===== config.mk =====
export PLATFORM = asap7
export DESIGN_NAME = idex_operand_stage
export DESIGN_NICKNAME = d
export VERILOG_FILES = /design/src/rtl/idex_operand_stage.sv
export SDC_FILE = /design/constraint.sdc
export NUM_CORES = 1
export LEC_CHECK = 0
export ABC_AREA = 1
export ABC_CLOCK_PERIOD_IN_PS = 640
export BUFFER_PORTS_ARGS = -buffer_cell BUFx4_ASAP7_75t_R
export CAP_MARGIN = 20
export CORE_UTILIZATION = 44
export CORNER = BC
export DETAILED_ROUTE_END_ITERATION = 7
export PLACE_DENSITY = 0.67
export SYNTH_ARGS = -nofsm -noshare
export SYNTH_HDL_FRONTEND = slang
export SYNTH_SLANG_ARGS = --single-unit

===== constraint.sdc =====
# times in ps, capacitances in fF
create_clock -name clk_i -period 640 [get_ports clk_i]
set_clock_uncertainty 10 [all_clocks]
set_input_delay 32 -clock clk_i [delete_from_list [all_inputs] [get_ports clk_i]]
set_output_delay 32 -clock clk_i [all_outputs]
set_load 0.5 [all_outputs]

===== src/rtl/idex_operand_stage.sv =====
// ID/EX pipeline register: forwards both source operands and inserts a bubble on load-use hazards.
// Latency 1 cycle; ex_hold freezes the stage, flush kills the capture, stall_id holds decode.
module idex_operand_stage #(
    parameter int XLEN  = 32,
    parameter int CNT_W = 16
) (
    input  logic             clk_i,
    input  logic             rst_n_i,
    input  logic             id_valid_i,
    input  logic [4:0]       id_rs1_i,
    input  logic [4:0]       id_rs2_i,
    input  logic [4:0]       id_rd_i,
    input  logic [XLEN-1:0]  id_pc_i,
    input  logic [XLEN-1:0]  id_imm_i,
    input  logic [3:0]       id_alu_op_i,
    input  logic             id_use_imm_i,
    input  logic             id_mem_read_i,
    input  logic             id_mem_write_i,
    input  logic             id_reg_write_i,
    input  logic [XLEN-1:0]  rf_rd1_i,
    input  logic [XLEN-1:0]  rf_rd2_i,
    input  logic [XLEN-1:0]  ex_result_i,
    input  logic [4:0]       mem_rd_i,
    input  logic             mem_we_i,
    input  logic [XLEN-1:0]  mem_data_i,
    input  logic [4:0]       wb_rd_i,
    input  logic             wb_we_i,
    input  logic [XLEN-1:0]  wb_data_i,
    input  logic             flush_i,
    input  logic             ex_hold_i,
    output logic             stall_id_o,
    output logic             ex_valid_o,
    output logic [4:0]       ex_rd_o,
    output logic [XLEN-1:0]  ex_pc_o,
    output logic [XLEN-1:0]  ex_imm_o,
    output logic [XLEN-1:0]  ex_op1_o,
    output logic [XLEN-1:0]  ex_op2_o,
    output logic [3:0]       ex_alu_op_o,
    output logic             ex_use_imm_o,
    output logic             ex_mem_read_o,
    output logic             ex_mem_write_o,
    output logic             ex_reg_write_o,
    output logic [CNT_W-1:0] lu_bubbles_o
);

    logic             ex_valid_q, ex_valid_d;
    logic [4:0]       ex_rd_q, ex_rd_d;
    logic [XLEN-1:0]  ex_pc_q, ex_pc_d;
    logic [XLEN-1:0]  ex_imm_q, ex_imm_d;
    logic [XLEN-1:0]  ex_op1_q, ex_op1_d;
    logic [XLEN-1:0]  ex_op2_q, ex_op2_d;
    logic [3:0]       ex_alu_op_q, ex_alu_op_d;
    logic             ex_use_imm_q, ex_use_imm_d;
    logic             ex_mem_read_q, ex_mem_read_d;
    logic             ex_mem_write_q, ex_mem_write_d;
    logic             ex_reg_write_q, ex_reg_write_d;
    logic [CNT_W-1:0] lu_bubbles_q, lu_bubbles_d;

    logic            ex_fwd_en;
    logic            lu;
    logic [XLEN-1:0] op1_sel, op2_sel;

    // A load in EX has no data yet, so it is never a forwarding source.
    assign ex_fwd_en = ex_valid_q & ex_reg_write_q & ~ex_mem_read_q;

    assign lu = id_valid_i & ex_valid_q & ex_mem_read_q & (ex_rd_q != 5'd0)
              & ((ex_rd_q == id_rs1_i) | (ex_rd_q == id_rs2_i));

    assign stall_id_o = rst_n_i & ~flush_i & (ex_hold_i | lu);

    function automatic logic [XLEN-1:0] sel_operand(input logic [4:0] rs,
                                                    input logic [XLEN-1:0] rf_val);
        if (rs == 5'd0)
            return '0;
        else if (ex_fwd_en && ex_rd_q == rs)
            return ex_result_i;
        else if (mem_we_i && mem_rd_i == rs)
            return mem_data_i;
        else if (wb_we_i && wb_rd_i == rs)
            return wb_data_i;
        else
            return rf_val;
    endfunction

    assign op1_sel = sel_operand(id_rs1_i, rf_rd1_i);
    assign op2_sel = sel_operand(id_rs2_i, rf_rd2_i);

    always_comb begin
        ex_valid_d     = ex_valid_q;
        ex_rd_d        = ex_rd_q;
        ex_pc_d        = ex_pc_q;
        ex_imm_d       = ex_imm_q;
        ex_op1_d       = ex_op1_q;
        ex_op2_d       = ex_op2_q;
        ex_alu_op_d    = ex_alu_op_q;
        ex_use_imm_d   = ex_use_imm_q;
        ex_mem_read_d  = ex_mem_read_q;
        ex_mem_write_d = ex_mem_write_q;
        ex_reg_write_d = ex_reg_write_q;
        lu_bubbles_d   = lu_bubbles_q;
        if (flush_i) begin
            ex_valid_d = 1'b0;
        end else if (ex_hold_i) begin
            ex_valid_d = ex_valid_q;
        end else if (lu) begin
            ex_valid_d = 1'b0;
            if (lu_bubbles_q != '1)
                lu_bubbles_d = lu_bubbles_q + CNT_W'(1);
        end else begin
            ex_valid_d     = id_valid_i;
            ex_rd_d        = id_rd_i;
            ex_pc_d        = id_pc_i;
            ex_imm_d       = id_imm_i;
            ex_op1_d       = op1_sel;
            ex_op2_d       = op2_sel;
            ex_alu_op_d    = id_alu_op_i;
            ex_use_imm_d   = id_use_imm_i;
            ex_mem_read_d  = id_mem_read_i;
            ex_mem_write_d = id_mem_write_i;
            ex_reg_write_d = id_reg_write_i;
        end
    end

    always_ff @(posedge clk_i) begin
        if (!rst_n_i) begin
            ex_valid_q     <= 1'b0;
            ex_rd_q        <= '0;
            ex_pc_q        <= '0;
            ex_imm_q       <= '0;
            ex_op1_q       <= '0;
            ex_op2_q       <= '0;
            ex_alu_op_q    <= '0;
            ex_use_imm_q   <= 1'b0;
            ex_mem_read_q  <= 1'b0;
            ex_mem_write_q <= 1'b0;
            ex_reg_write_q <= 1'b0;
            lu_bubbles_q   <= '0;
        end else begin
            ex_valid_q     <= ex_valid_d;
            ex_rd_q        <= ex_rd_d;
            ex_pc_q        <= ex_pc_d;
            ex_imm_q       <= ex_imm_d;
            ex_op1_q       <= ex_op1_d;
            ex_op2_q       <= ex_op2_d;
            ex_alu_op_q    <= ex_alu_op_d;
            ex_use_imm_q   <= ex_use_imm_d;
            ex_mem_read_q  <= ex_mem_read_d;
            ex_mem_write_q <= ex_mem_write_d;
            ex_reg_write_q <= ex_reg_write_d;
            lu_bubbles_q   <= lu_bubbles_d;
        end
    end

    assign ex_valid_o     = ex_valid_q;
    assign ex_rd_o        = ex_rd_q;
    assign ex_pc_o        = ex_pc_q;
    assign ex_imm_o       = ex_imm_q;
    assign ex_op1_o       = ex_op1_q;
    assign ex_op2_o       = ex_op2_q;
    assign ex_alu_op_o    = ex_alu_op_q;
    assign ex_use_imm_o   = ex_use_imm_q;
    assign ex_mem_read_o  = ex_mem_read_q;
    assign ex_mem_write_o = ex_mem_write_q;
    assign ex_reg_write_o = ex_reg_write_q;
    assign lu_bubbles_o   = lu_bubbles_q;

endmodule


===== asap7_excerpts/config.mk =====
# From asap7/config.mk (excerpt)
# A value set with ?= is a default, which the design's own settings replace.
export DONT_USE_CELLS          = *x1p*_ASAP7* *xp*_ASAP7*
export DONT_USE_CELLS          += SDF* ICG*
export IO_PLACER_H             ?= M4
export IO_PLACER_V             ?= M5
export MIN_ROUTING_LAYER       ?= M2
export MIN_CLK_ROUTING_LAYER   ?= M4
export MAX_ROUTING_LAYER       ?= M7

===== asap7_excerpts/tech.lef =====
# From asap7/lef/asap7_tech_1x_201209.lef (excerpt)
LAYER M1
  TYPE ROUTING ;
  DIRECTION VERTICAL ;
  PITCH 0.036 ;
  WIDTH 0.018 ;
END M1
LAYER M2
  TYPE ROUTING ;
  DIRECTION HORIZONTAL ;
  WIDTH 0.018 ;
  PITCH 0.045 0.036 ;
END M2
LAYER M3
  TYPE ROUTING ;
  DIRECTION VERTICAL ;
  PITCH 0.036 ;
  WIDTH 0.018 ;
END M3
LAYER M4
  TYPE ROUTING ;
  DIRECTION HORIZONTAL ;
  PITCH 0.048 ;
  WIDTH 0.024 ;
END M4
LAYER M5
  TYPE ROUTING ;
  DIRECTION VERTICAL ;
  PITCH 0.048 ;
  WIDTH 0.024 ;
END M5
LAYER M6
  TYPE ROUTING ;
  DIRECTION HORIZONTAL ;
  PITCH 0.064 ;
  WIDTH 0.032 ;
END M6
LAYER M7
  TYPE ROUTING ;
  DIRECTION VERTICAL ;
  PITCH 0.064 ;
  WIDTH 0.032 ;
  TYPE ROUTING ;
  DIRECTION VERTICAL ;
END M7
# From asap7/lef/asap7sc7p5t_28_R_1x_220121a.lef (excerpt)
SITE asap7sc7p5t
  CLASS CORE ;
  SIZE 0.054 BY 0.270 ;
END asap7sc7p5t

===== asap7_excerpts/setRC.tcl =====
# From asap7/setRC.tcl (excerpt)
# Resistance in kohm and capacitance in fF, per um of wire. Final timing uses extracted values instead.
set_layer_rc -layer M2 -resistance 4.62311E-02 -capacitance 1.84542E-01
set_layer_rc -layer M3 -resistance 3.63251E-02 -capacitance 1.53955E-01
set_layer_rc -layer M4 -resistance 2.03083E-02 -capacitance 1.89434E-01
set_layer_rc -layer M5 -resistance 1.93005E-02 -capacitance 1.71593E-01
set_layer_rc -layer M6 -resistance 1.18619E-02 -capacitance 1.76146E-01
set_layer_rc -layer M7 -resistance 1.25311E-02 -capacitance 1.47030E-01
set_wire_rc -signal -resistance 3.23151E-02 -capacitance 1.73323E-01
set_wire_rc -clock -resistance 5.13971E-02 -capacitance 1.44549E-01

===== asap7_excerpts/cells.lib =====
/* An excerpt, not the whole library; the values are those that the flow read. It holds, for a
   selection of cell families, the type with the most instances after synthesis (run 1). It also
   covers part of the worst setup path after synthesis (run 1). Delay tables are given for some arcs
   of that path, cut to the rows and columns near its slews and loads. Units and nominal conditions,
   the same in each file, are given once. Other cells, attributes and tables are omitted. */
/* asap7/lib/NLDM/asap7sc7p5t_AO_RVT_FF_nldm_211120.lib.gz */
library (asap7sc7p5t_AO_RVT_FF_nldm_211120) {
  delay_model : table_lookup;
  capacitive_load_unit (1,ff);
  leakage_power_unit : "1pW";
  time_unit : "1ps";
  voltage_unit : "1V";
  input_threshold_pct_fall : 50;
  input_threshold_pct_rise : 50;
  nom_temperature : 0;
  nom_voltage : 0.77;
  output_threshold_pct_fall : 50;
  output_threshold_pct_rise : 50;
  slew_lower_threshold_pct_fall : 10;
  slew_lower_threshold_pct_rise : 10;
  slew_upper_threshold_pct_fall : 90;
  slew_upper_threshold_pct_rise : 90;
  operating_conditions (PVT_0P77V_0C) {
    process : 1;
    temperature : 0;
    voltage : 0.77;
  }
  lu_table_template (delay_template_7x7_x1) {
    variable_1 : input_net_transition;
    variable_2 : total_output_net_capacitance;
  }
  cell (AOI21x1_ASAP7_75t_R) {
    area : 0.11664;
    leakage_power () {
      value : 80.7926;
    }
    pin (Y) {
      direction : output;
      function : "(!A1 * !B) + (!A2 * !B)";
      max_capacitance : 23.04;
      timing () {
        related_pin : "A2";
        timing_sense : negative_unate;
        timing_type : combinational;
        cell_fall (delay_template_7x7_x1) {
          index_1 ("5, 10, 20");
          index_2 ("0.36, 0.72");
          values ( \
            "5.28739, 6.04325", \
            "6.09042, 6.92913", \
            "7.27869, 8.257" \
          );
        }
      }
    }
    pin (A1) {
      direction : input;
      capacitance : 1.23979;
    }
    pin (A2) {
      direction : input;
      capacitance : 1.08977;
    }
    pin (B) {
      direction : input;
      capacitance : 1.24162;
    }
  }
}
/* asap7/lib/NLDM/asap7sc7p5t_INVBUF_RVT_FF_nldm_220122.lib.gz */
library (asap7sc7p5t_INVBUF_RVT_FF_nldm_211120) {
  lu_table_template (delay_template_7x7_x1) {
    variable_1 : input_net_transition;
    variable_2 : total_output_net_capacitance;
  }
  cell (BUFx6f_ASAP7_75t_R) {
    area : 0.1458;
    pin (Y) {
      direction : output;
      function : "A";
      max_capacitance : 184.32;
      timing () {
        related_pin : "A";
        timing_sense : positive_unate;
        timing_type : combinational;
        cell_fall (delay_template_7x7_x1) {
          index_1 ("20, 40");
          index_2 ("5.76, 11.52, 23.04");
          values ( \
            "18.0847, 20.795, 25.6444", \
            "22.59, 25.426, 30.38" \
          );
        }
      }
    }
    pin (A) {
      direction : input;
      capacitance : 1.33316;
    }
  }
  cell (INVx1_ASAP7_75t_R) {
    area : 0.04374;
    leakage_power () {
      value : 32.6162;
    }
    pin (Y) {
      direction : output;
      function : "!A";
      max_capacitance : 46.08;
    }
    pin (A) {
      direction : input;
      capacitance : 0.683716;
    }
  }
}
/* asap7/lib/NLDM/asap7sc7p5t_OA_RVT_FF_nldm_211120.lib.gz */
library (asap7sc7p5t_OA_RVT_FF_nldm_211120) {
  lu_table_template (delay_template_7x7_x1) {
    variable_1 : input_net_transition;
    variable_2 : total_output_net_capacitance;
  }
  cell (OAI21x1_ASAP7_75t_R) {
    area : 0.11664;
    leakage_power () {
      value : 91.5746;
    }
    pin (Y) {
      direction : output;
      function : "(!A1 * !A2) + (!B)";
      max_capacitance : 46.08;
      timing () {
        related_pin : "A2";
        timing_sense : negative_unate;
        timing_type : combinational;
        cell_rise (delay_template_7x7_x1) {
          index_1 ("20, 40");
          index_2 ("2.88, 5.76");
          values ( \
            "16.8088, 24.1873", \
            "20.5735, 28.794" \
          );
        }
      }
    }
    pin (A1) {
      direction : input;
      capacitance : 1.23921;
    }
    pin (A2) {
      direction : input;
      capacitance : 1.07892;
    }
    pin (B) {
      direction : input;
      capacitance : 1.37889;
    }
  }
}
/* asap7/lib/NLDM/asap7sc7p5t_SIMPLE_RVT_FF_nldm_211120.lib.gz */
library (asap7sc7p5t_SIMPLE_RVT_FF_nldm_250407) {
  lu_table_template (delay_template_7x7) {
    variable_1 : input_net_transition;
    variable_2 : total_output_net_capacitance;
  }
  cell (NAND2x1_ASAP7_75t_R) {
    area : 0.08748;
    cell_leakage_power : 73.0228;
    leakage_power () {
      value : 73.0228;
    }
    pin (Y) {
      direction : output;
      function : "(!A) + (!B)";
      max_capacitance : 46.08;
    }
    pin (A) {
      direction : input;
      capacitance : 1.07898;
    }
    pin (B) {
      direction : input;
      capacitance : 1.08055;
    }
  }
  cell (NAND3x1_ASAP7_75t_R) {
    area : 0.16038;
    pin (Y) {
      direction : output;
      function : "(!A) + (!B) + (!C)";
      max_capacitance : 46.08;
      timing () {
        related_pin : "C";
        timing_sense : negative_unate;
        timing_type : combinational;
        cell_rise (delay_template_7x7) {
          index_1 ("5, 10");
          index_2 ("0.72, 1.44, 2.88");
          values ( \
            "10.8829, 12.9302, 16.903", \
            "12.5021, 14.5585, 18.5541" \
          );
        }
      }
    }
    pin (A) {
      direction : input;
      capacitance : 1.42068;
    }
    pin (B) {
      direction : input;
      capacitance : 1.38196;
    }
    pin (C) {
      direction : input;
      capacitance : 1.33341;
    }
  }
  cell (NOR2x2_ASAP7_75t_R) {
    area : 0.1458;
    pin (Y) {
      direction : output;
      function : "(!A * !B)";
      max_capacitance : 92.16;
      timing () {
        related_pin : "B";
        timing_sense : negative_unate;
        timing_type : combinational;
        cell_fall (delay_template_7x7) {
          index_1 ("5, 10, 20");
          index_2 ("2.88, 5.76, 11.52");
          values ( \
            "7.70801, 11.1926, 17.9782", \
            "9.18673, 12.7118, 19.545", \
            "11.553, 15.7468, 22.679" \
          );
        }
      }
    }
    pin (A) {
      direction : input;
      capacitance : 2.10831;
    }
    pin (B) {
      direction : input;
      capacitance : 2.22658;
    }
  }
  cell (OR2x2_ASAP7_75t_R) {
    area : 0.08748;
    pin (Y) {
      direction : output;
      function : "(A) + (B)";
      max_capacitance : 92.16;
      timing () {
        related_pin : "B";
        timing_sense : positive_unate;
        timing_type : combinational;
        cell_rise (delay_template_7x7) {
          index_1 ("20, 40, 80");
          index_2 ("1.44, 2.88, 5.76");
          values ( \
            "17.8193, 20.1622, 24.3099", \
            "21.6832, 24.0893, 28.3038", \
            "26.7702, 29.2902, 33.576" \
          );
        }
      }
    }
    pin (A) {
      direction : input;
      capacitance : 0.574119;
    }
    pin (B) {
      direction : input;
      capacitance : 0.572042;
    }
  }
  cell (XOR2x2_ASAP7_75t_R) {
    area : 0.16038;
    pin (Y) {
      direction : output;
      function : "(A * !B) + (!A * B)";
      max_capacitance : 92.16;
      timing () {
        related_pin : "A";
        timing_sense : non_unate;
        timing_type : combinational;
        cell_fall (delay_template_7x7) {
          index_1 ("20, 40");
          index_2 ("1.44, 2.88, 5.76");
          values ( \
            "23.4707, 26.0325, 30.2648", \
            "28.8609, 31.5017, 35.8033" \
          );
        }
      }
    }
    pin (A) {
      direction : input;
      capacitance : 0.995826;
    }
    pin (B) {
      direction : input;
      capacitance : 1.08174;
    }
  }
}
/* asap7/lib/NLDM/asap7sc7p5t_SEQ_RVT_FF_nldm_220123.lib */
library (asap7sc7p5t_SEQ_RVT_FF_nldm_220123) {
  cell (DFFHQNx1_ASAP7_75t_R) {
    area : 0.2916;
    leakage_power () {
      value : 150.698;
    }
    pin (QN) {
      direction : output;
      function : "IQN";
      max_capacitance : 46.08;
    }
    pin (CLK) {
      direction : input;
      capacitance : 0.52201;
    }
    pin (D) {
      direction : input;
      capacitance : 0.62135;
    }
    ff (IQN,IQNN) {
      clocked_on : "CLK";
      next_state : "!D";
    }
  }
}

Cells and area after synthesis (run 1), for the excerpt's cell types

Cells by type:

| cell type                     | count | area (um^2) |
|---|---|---|
| INVx1                         | 294   | 12.860 |
| AOI21x1                       | 222   | 25.894 |
| OAI21x1                       | 219   | 25.544 |
| DFFHQNx1                      | 158   | 46.073 |
| NAND2x1                       | 155   | 13.559 |
| NAND3x1                       | 74    | 11.868 |
| XOR2x2                        | 31    | 4.972 |
| OR2x2                         | 3     | 0.262 |
| NOR2x2                        | 2     | 0.292 |
| BUFx6f                        | 1     | 0.146 |
| types not in the excerpt (15) | 342   | 30.283 |
| total                         | 1501  | 171.752 |

Worst setup path after synthesis (run 1), arc by arc

No wires, ideal clock.

Path type: register to register
Clock arrival at the launching flip-flop: 0.0 ps

Arc by arc:

| cell type | pins    | transitions | input transition (ps) | output load (fF) | cell delay (ps) | arrival at the output (ps) |
|---|---|---|---|---|---|---|
| DFFHQNx1  | CLK->QN | rise->rise  | 0.0                   | 4.97             | 47.6            | 47.6 |
| XOR2x2    | A->Y    | rise->fall  | 37.6                  | 1.28             | 27.9            | 75.5 |
| NAND3x1   | C->Y    | fall->rise  | 8.8                   | 1.10             | 13.2            | 88.7 |
| NOR2x1    | B->Y    | rise->fall  | 16.8                  | 3.26             | 15.5            | 104.3 |
| OAI21x1   | A2->Y   | fall->rise  | 20.9                  | 5.05             | 22.6            | 126.8 |
| OR2x2     | B->Y    | rise->rise  | 35.7                  | 1.09             | 20.3            | 147.1 |
| BUFx4f    | A->Y    | rise->rise  | 7.7                   | 8.19             | 17.2            | 164.3 |
| NOR2x2    | B->Y    | rise->fall  | 15.3                  | 8.37             | 17.4            | 181.8 |
| BUFx6f    | A->Y    | fall->fall  | 26.4                  | 10.81            | 21.9            | 203.7 |
| NAND2x1   | B->Y    | fall->rise  | 13.1                  | 1.09             | 9.7             | 213.4 |
| AOI21x1   | A2->Y   | rise->fall  | 12.0                  | 0.62             | 7.0             | 220.4 |

Arrival: 220.4 ps
Required time: 618.4 ps
Setup slack: 398.0 ps

==> flow_metrics.env, run 1 <==
export IMPL_place_congestion=0.5769
export IMPL_crit_chain="XOR2x2, NAND3x1, NOR2x1, OAI21x1, NAND2x2, BUFx6f, BUFx6f, NAND2x1, AOI21x1"
export IMPL_ys_seq_area_share_pct=26.83
export IMPL_synth_ff_type="DFFHQNx1"
export IMPL_rows=72
export IMPL_vdd_drop_max_mv=2.125
export IMPL_grt_max_degree=89
export IMPL_antenna_cells=0
export IMPL_insertion_delay_ps=65
export IMPL_cts_sinks=158
export IMPL_slew_viol_final=0
export IMPL_hp_class="in2reg"
export IMPL_cp_max_fo=78
export IMPL_cp_required_ps=688
export IMPL_postSynthRegisterBits=158
export IMPL_crit_path_frequent_cell="BUFx6f"
export IMPL_io_pins=423
export IMPL_dr_first_iter_drc_count=126
export IMPL_cp_slowest_stage_delay_ps=54
export IMPL_globalRouteTotalUtil_pct=12.98
export IMPL_setup_viol=0
export IMPL_htreeDepth=4
export IMPL_path_delay_family="buffers and inverters"
export IMPL_synthCells=1501
export IMPL_cts_buffers=17
export IMPL_seq_power_share_pct=36.6
export IMPL_pwr_share_comb_pct=29.8
export IMPL_endpoint_kind="flop"
export IMPL_fmax_mhz=2693
export IMPL_tritoncts="done"
export IMPL_internal_power_mw=0.7680
export IMPL_slew_headroom_pct=17.40
export IMPL_slowest_stage="DFFHQNx1"
export IMPL_die_area_um2=473.4
export IMPL_synth_nets=1765
export IMPL_yosysUniqueCellTypes=25
export IMPL_die_width_um=21.76
export IMPL_place_ws_ps=284.1
export IMPL_worst_path_buf_inv=2
export IMPL_fp_dieH_um=21.76
export IMPL_synth_top_area_cell="DFFHQNx1"
export IMPL_grt_pass1_wl_um=7752
export IMPL_fp_coreArea_um2=383.2
export IMPL_drc=0
export IMPL_portBuffers=422
export IMPL_p_sw_mw=0.3529
export IMPL_place_hpwl_um=3638
export IMPL_synth_area_um2=171.8
export IMPL_clkPwrFrac_pct=33.7
export IMPL_grt_pass1_vias=14200
export IMPL_hold_violations=0
export IMPL_synthTopCellsByArea="DFFHQNx1 (27%), AOI21x1 (15%), OAI21x1 (15%)"
export IMPL_initial_core_util_pct=44.82
export IMPL_worst_pin_slew_ps=264.3
export IMPL_arrival_ps=419
export IMPL_grt_ovfl_total=0
export IMPL_postLayoutCoreUtil_pct=62.82
export IMPL_status="finished clean"
export IMPL_ant_nets=0
export IMPL_dr_pass1_iters=4
export IMPL_final_min_clock_period_ps=371.3
export IMPL_timing_final_ws_setup_ps=268.7
export IMPL_sw_frac_of_total_pct=31.48
export IMPL_r2r_slack_ps=269
export IMPL_fin_tns_setup_ps=0
export IMPL_drive_gt1_share_pct=40.86
export IMPL_critical_path_class="reg2reg"
export IMPL_cp_start_kind="flop"
export IMPL_drv_cap=0
export IMPL_wl_um=5074
export IMPL_fin_nets=2400
export IMPL_ys_warn_count=1
export IMPL_root_buffer="BUFx4"
export IMPL_vias=14890
export IMPL_synth_top_area_share_pct=26.83
export IMPL_rsz0062_at_grt="false"
export IMPL_vias_per_cell=6.491
export IMPL_areaGrowthSynthToFinish_pct=40.14
export IMPL_syn_avg_cell_area_um2=0.1144
export IMPL_final_period_utilization_pct=58.02
export IMPL_clk_pin_slew_ps=14
export IMPL_p_leak_nw=145.1
export IMPL_async_flop_share_pct=0
export IMPL_wl_per_cell_um=2.213
export IMPL_postCtsSetupBuffers=0
export IMPL_powerDensity_mw_per_mm2=4658
export IMPL_cts_buffer_depth=2
worst min-delay path, stage by stage:
cell and delay, ps:
BUFx2 11, BUFx4 18, NOR2x1 8, AOI21x1 6, NAND2x1 7, AOI21x1 7
power groups by stage:
stage	clock network, mW	logic, mW	registers (mW)
global placement	0	0.292	0.421
finish	0.378	0.334	0.410
CTS	0.382	0.334	0.410
floorplan	0	0.171	0.420
detailed placement	0	0.293	0.422
global route	0.394	0.347	0.411
path summary, 6_finish.rpt:
kind                                      start           end  depth (start not counted)
worst max-delay path                 ex_rd_o[1]  ex_op1_o[14]                          9
worst min-delay path            ex_result_i[30]  ex_op1_o[30]                          6
worst max register to register       ex_rd_o[1]  ex_op1_o[14]                          9
worst min register to register     ex_imm_o[12]  ex_imm_o[12]                          1
timing repair:
item                                   in CTS  in global routing
endpoints found under the hold margin     142                  0
hold buffers                              277                  0
gates resized for setup                     0                  0
per-stage QoR:
stage          hold WS, ps  instances  power [mW]  cell area (µm²)
2_1_floorplan        24.71       1501      0.5910            171.8
3_3_place_gp         25.91       1981      0.7137            213.2
3_5_place_dp         26.22       1981      0.7148            213.2
4_1_cts             0.1164       2290       1.126            239.7
5_1_grt             0.3479       2293       1.152            240.7
6_report             4.054       2293       1.121            240.7
registers in the layout (all words and copies together) (netlist names), 4 cells and up:
register	cells
ex_op2_o	32
ex_rd_o	5
lu_bubbles_o	16
ex_alu_op_o	4
ex_pc_o	32
ex_op1_o	32
ex_imm_o	32
cell type report:
cell class / count / area [µm²]
Sequential cell: 158 / 46.07
Multi-Input combinational cell: 947 / 105.4
Inverter: 294 / 12.92
Clock buffer: 19 / 4.039
Tap cell: 144 / 4.199
Fill cell: 2043 / 142.5
Clock inverter: 13 / 2.289
Timing Repair Buffer: 718 / 65.80
kinds of logic after synthesis:
logic type	count (synthesis)	share of synthesized area, %
and+or+nand+nor	456	26.68
xor gates and xnor gates	45	4.202
DFF	158	26.83
AOI/OAI and AO/OA	446	30.30
buffers and inverters	396	11.99
per-layer routing:
metal | track usage, % | vias to the layer above | routed length, µm
M1 | - | 5931 | -
M2 | 27.76 | 7754 | 1882
M3 | 25.43 | 896 | 2346
M4 | 4.685 | 304 | 497
M5 | 5.688 | 0 | 349
M6 | 0 | 0 | 0
M7 | 0 | - | 0
placed cells by master (no fill, tap or decap):
cell type	count
OAI21x1	219
OR3x1	2
AOI21x1	222
INVx6	3
DFFHQNx1	158
NAND2x1	152
BUFx3	13
AND2x4	1
BUFx16f	3
OA21x2	3
BUFx2	277
BUFx24	1
AND4x1	1
BUFx6f	3
INVx8	1
AOI22x1	2
INVx1	291
NOR3x1	4
INVx5	2
AND2x2	66
NAND2x2	3
OR5x1	2
CKINVDCx5p33	1
NOR2x2	4
BUFx10	16
BUFx4	423
XOR2x2	31
INVx2	2
OR2x2	3
NAND3x1	74
BUFx12	1
CKINVDCx6p67	3
AND3x1	7
INVx3	4
NOR2x1	137
XNOR2x2	14
cells in the mapped netlist, types with 3 or more instances:
cell type  count
OA21x2         3
OAI21x1      219
DFFHQNx1     158
OR2x2          3
INVx1        294
XNOR2x2       14
BUFx2         91
AND3x1         7
NAND3x1       74
AND2x2        66
AOI21x1      222
BUFx4          4
XOR2x2        31
NOR2x1       139
NOR3x1         4
BUFx3          5
NAND2x1      155
Note: power is estimated with default switching activity, not from simulation.
==> run 2: changes to the inputs <==
- ABC_CLOCK_PERIOD_IN_PS: 640 -> 340
- PLACE_DENSITY: 0.67 -> 0.7
- clock period: 640 -> 340 ps (I/O delays scaled with it)
==> flow_metrics.env, run 2 (synthesis gave the netlist of run 1 again) <==
export IMPL_status="finished clean"
export IMPL_setup_viol=0
export IMPL_slew_headroom_pct=52.84
export IMPL_hp_class="in2reg"
export IMPL_wl_m4_um=546
export IMPL_grt_pass1_vias=15580
export IMPL_route_m3_wl_um=2691
export IMPL_dr_pass1_iters=4
export IMPL_fin_tns_setup_ps=0
export IMPL_hold_ws_ps=2.499
export IMPL_slowest_stage="DFFHQNx1"
export IMPL_final_common_cell="BUFx2"
export IMPL_wl_um=5482
export IMPL_grt_pass1_wl_um=8274
export IMPL_cts_sinks=158
export IMPL_wl_m2_um=1915
export IMPL_cts_buffers=17
export IMPL_critical_path_class="reg2reg"
export IMPL_layout_common_cells="BUFx2 (536), BUFx4 (423), INVx1 (291), AOI21x1 (222), OAI21x1 (219)"
export IMPL_insertion_delay_ps=65
export IMPL_clk_pin_slew_ps=13
export IMPL_nFillCells=1865
export IMPL_timing_final_ws_setup_ps=34.44
export IMPL_fp_coreArea_um2=383.2
export IMPL_arrival_ps=356
export IMPL_antenna_cells=0
export IMPL_wl_per_cell_um=2.131
export IMPL_place_hpwl_um=3818
export IMPL_final_period_utilization_pct=89.87
export IMPL_vdd_drop_max_mv=4.038
export IMPL_endpoint_kind="flop"
export IMPL_ff_latch_area_um2=46.07
export IMPL_cp_slowest_stage_delay_ps=53
export IMPL_fin_nets=2681
export IMPL_final_min_clock_period_ps=305.6
export IMPL_grt_max_degree=62
export IMPL_multiInputGateArea_um2=105.4
export IMPL_cp_required_ps=390
export IMPL_rows=72
export IMPL_die_area_um2=473.4
export IMPL_fmax_mhz=3273
export IMPL_grt_ovfl_total=0
export IMPL_worst_pin_slew_ps=150.9
export IMPL_dr_first_iter_drc_count=157
export IMPL_place_congestion=0.5783
export IMPL_drive_gt1_share_pct=47.65
export IMPL_hold_violations=0
export IMPL_htreeDepth=4
export IMPL_powerDensity_mw_per_mm2=8433
export IMPL_drc=0
export IMPL_initial_core_util_pct=44.82
export IMPL_p_leak_nw=162.8
export IMPL_place_ws_ps=67.01
export IMPL_slew_viol_final=0
export IMPL_areaGrowthSynthToFinish_pct=52.09
export IMPL_drv_cap=0
export IMPL_fp_dieH_um=21.76
export IMPL_vias=16420
export IMPL_cp_max_fo=61
export IMPL_rsz0062_at_grt="false"
export IMPL_crit_chain="XOR2x2, NAND3x1, NOR2x1, OAI21x1, NAND2x2, BUFx6f, OAI21x1, BUFx2, AOI21x1, BUFx2"
export IMPL_cp_start_kind="flop"
export IMPL_ant_nets=0
export IMPL_globalRouteTotalUtil_pct=13.84
export IMPL_die_width_um=21.76
export IMPL_root_buffer="BUFx4"
export IMPL_io_pins=423
export IMPL_vias_per_cell=6.384
export IMPL_portBuffers=422
export IMPL_cts_buffer_depth=2
export IMPL_tritoncts="done"
## run 2: cell count changes in the layout (fill, tap and decap cells not counted)
cell | previous run | this run
CKINVDCx6p67 | 3 | 0
INVx6 | 3 | 1
CKINVDCx5p33 | 1 | 0
BUFx4f | 0 | 1
INVx3 | 4 | 2
BUFx3 | 13 | 21
BUFx6f | 3 | 23
BUFx2 | 277 | 536
BUFx16f | 3 | 0
INVx8 | 1 | 0
BUFx24 | 1 | 2
INVx5 | 2 | 3
BUFx12 | 1 | 2
## run 2: stage by stage
step           cells  total power, mW  utilization [%]  instance area (µm²)
6_report        2572            2.203            68.17                261.2
5_1_grt         2572            2.258            68.17                261.2
4_1_cts         2449            2.163            65.83                252.2
3_5_place_dp    2009            1.347            56.59                216.8
3_3_place_gp    2009            1.345            56.59                216.8
2_1_floorplan   1501            1.112                -                171.8
## run 2: final timing paths
path | depth (start not counted) | slack [ps] | start | to
worst min-delay path | 8 | 2 | rf_rd2_i[10] | ex_op2_o[10]
worst min register to register | 2 | 38 | ex_pc_o[4] | ex_pc_o[4]
worst max-delay path | 10 | 34 | ex_rd_o[4] | ex_imm_o[10]
worst max register to register | 10 | 34 | ex_rd_o[4] | ex_imm_o[10]
## run 2: where the power goes
group          internal, mW  switching [mW]  leakage, nW
Sequential            0.748          0.0247         25.7
Clock                 0.425           0.298         5.19
Combinational         0.382           0.325          132
## run 2: routing by layer
metal | track usage (%) | part of all wire, % | vias up
M1 | - | - | 6491
M2 | 29.01 | 35 | 8597
M4 | 4.767 | 10 | 317
M7 | 0 | 0 | -
M6 | 0 | 0 | 0
M3 | 28.13 | 49 | 1014
M5 | 5.612 | 6.0 | 0
## run 2: repair_timing
| action | 4_1_cts | 5_1_grt |
|---|---|---|
| hold buffers | 410 | 123 |
| gates resized for setup | 0 | 0 |
| endpoints found under the hold margin | 143 | 45 |
| setup buffers | 0 | 0 |
## run 2: cell type report
type | instances | share of cell area, %
clock inverter | 5 | 0.1898
timing repair buffer | 999 | 33.35
sequential | 158 | 17.64
multi-input combinational | 947 | 40.34
inverter | 294 | 4.945
clock buffer | 25 | 1.931
tap | 144 | 1.608
## run 2: worst max-delay path, delay by kind of cell (launching register included)
family,cells,cell delay (ps)
AOI/OAI and AO/OA,3,55
xor gates and xnor gates,1,29
buffers and inverters,3,68
DFF,1,53
and+or+nand+nor,3,55
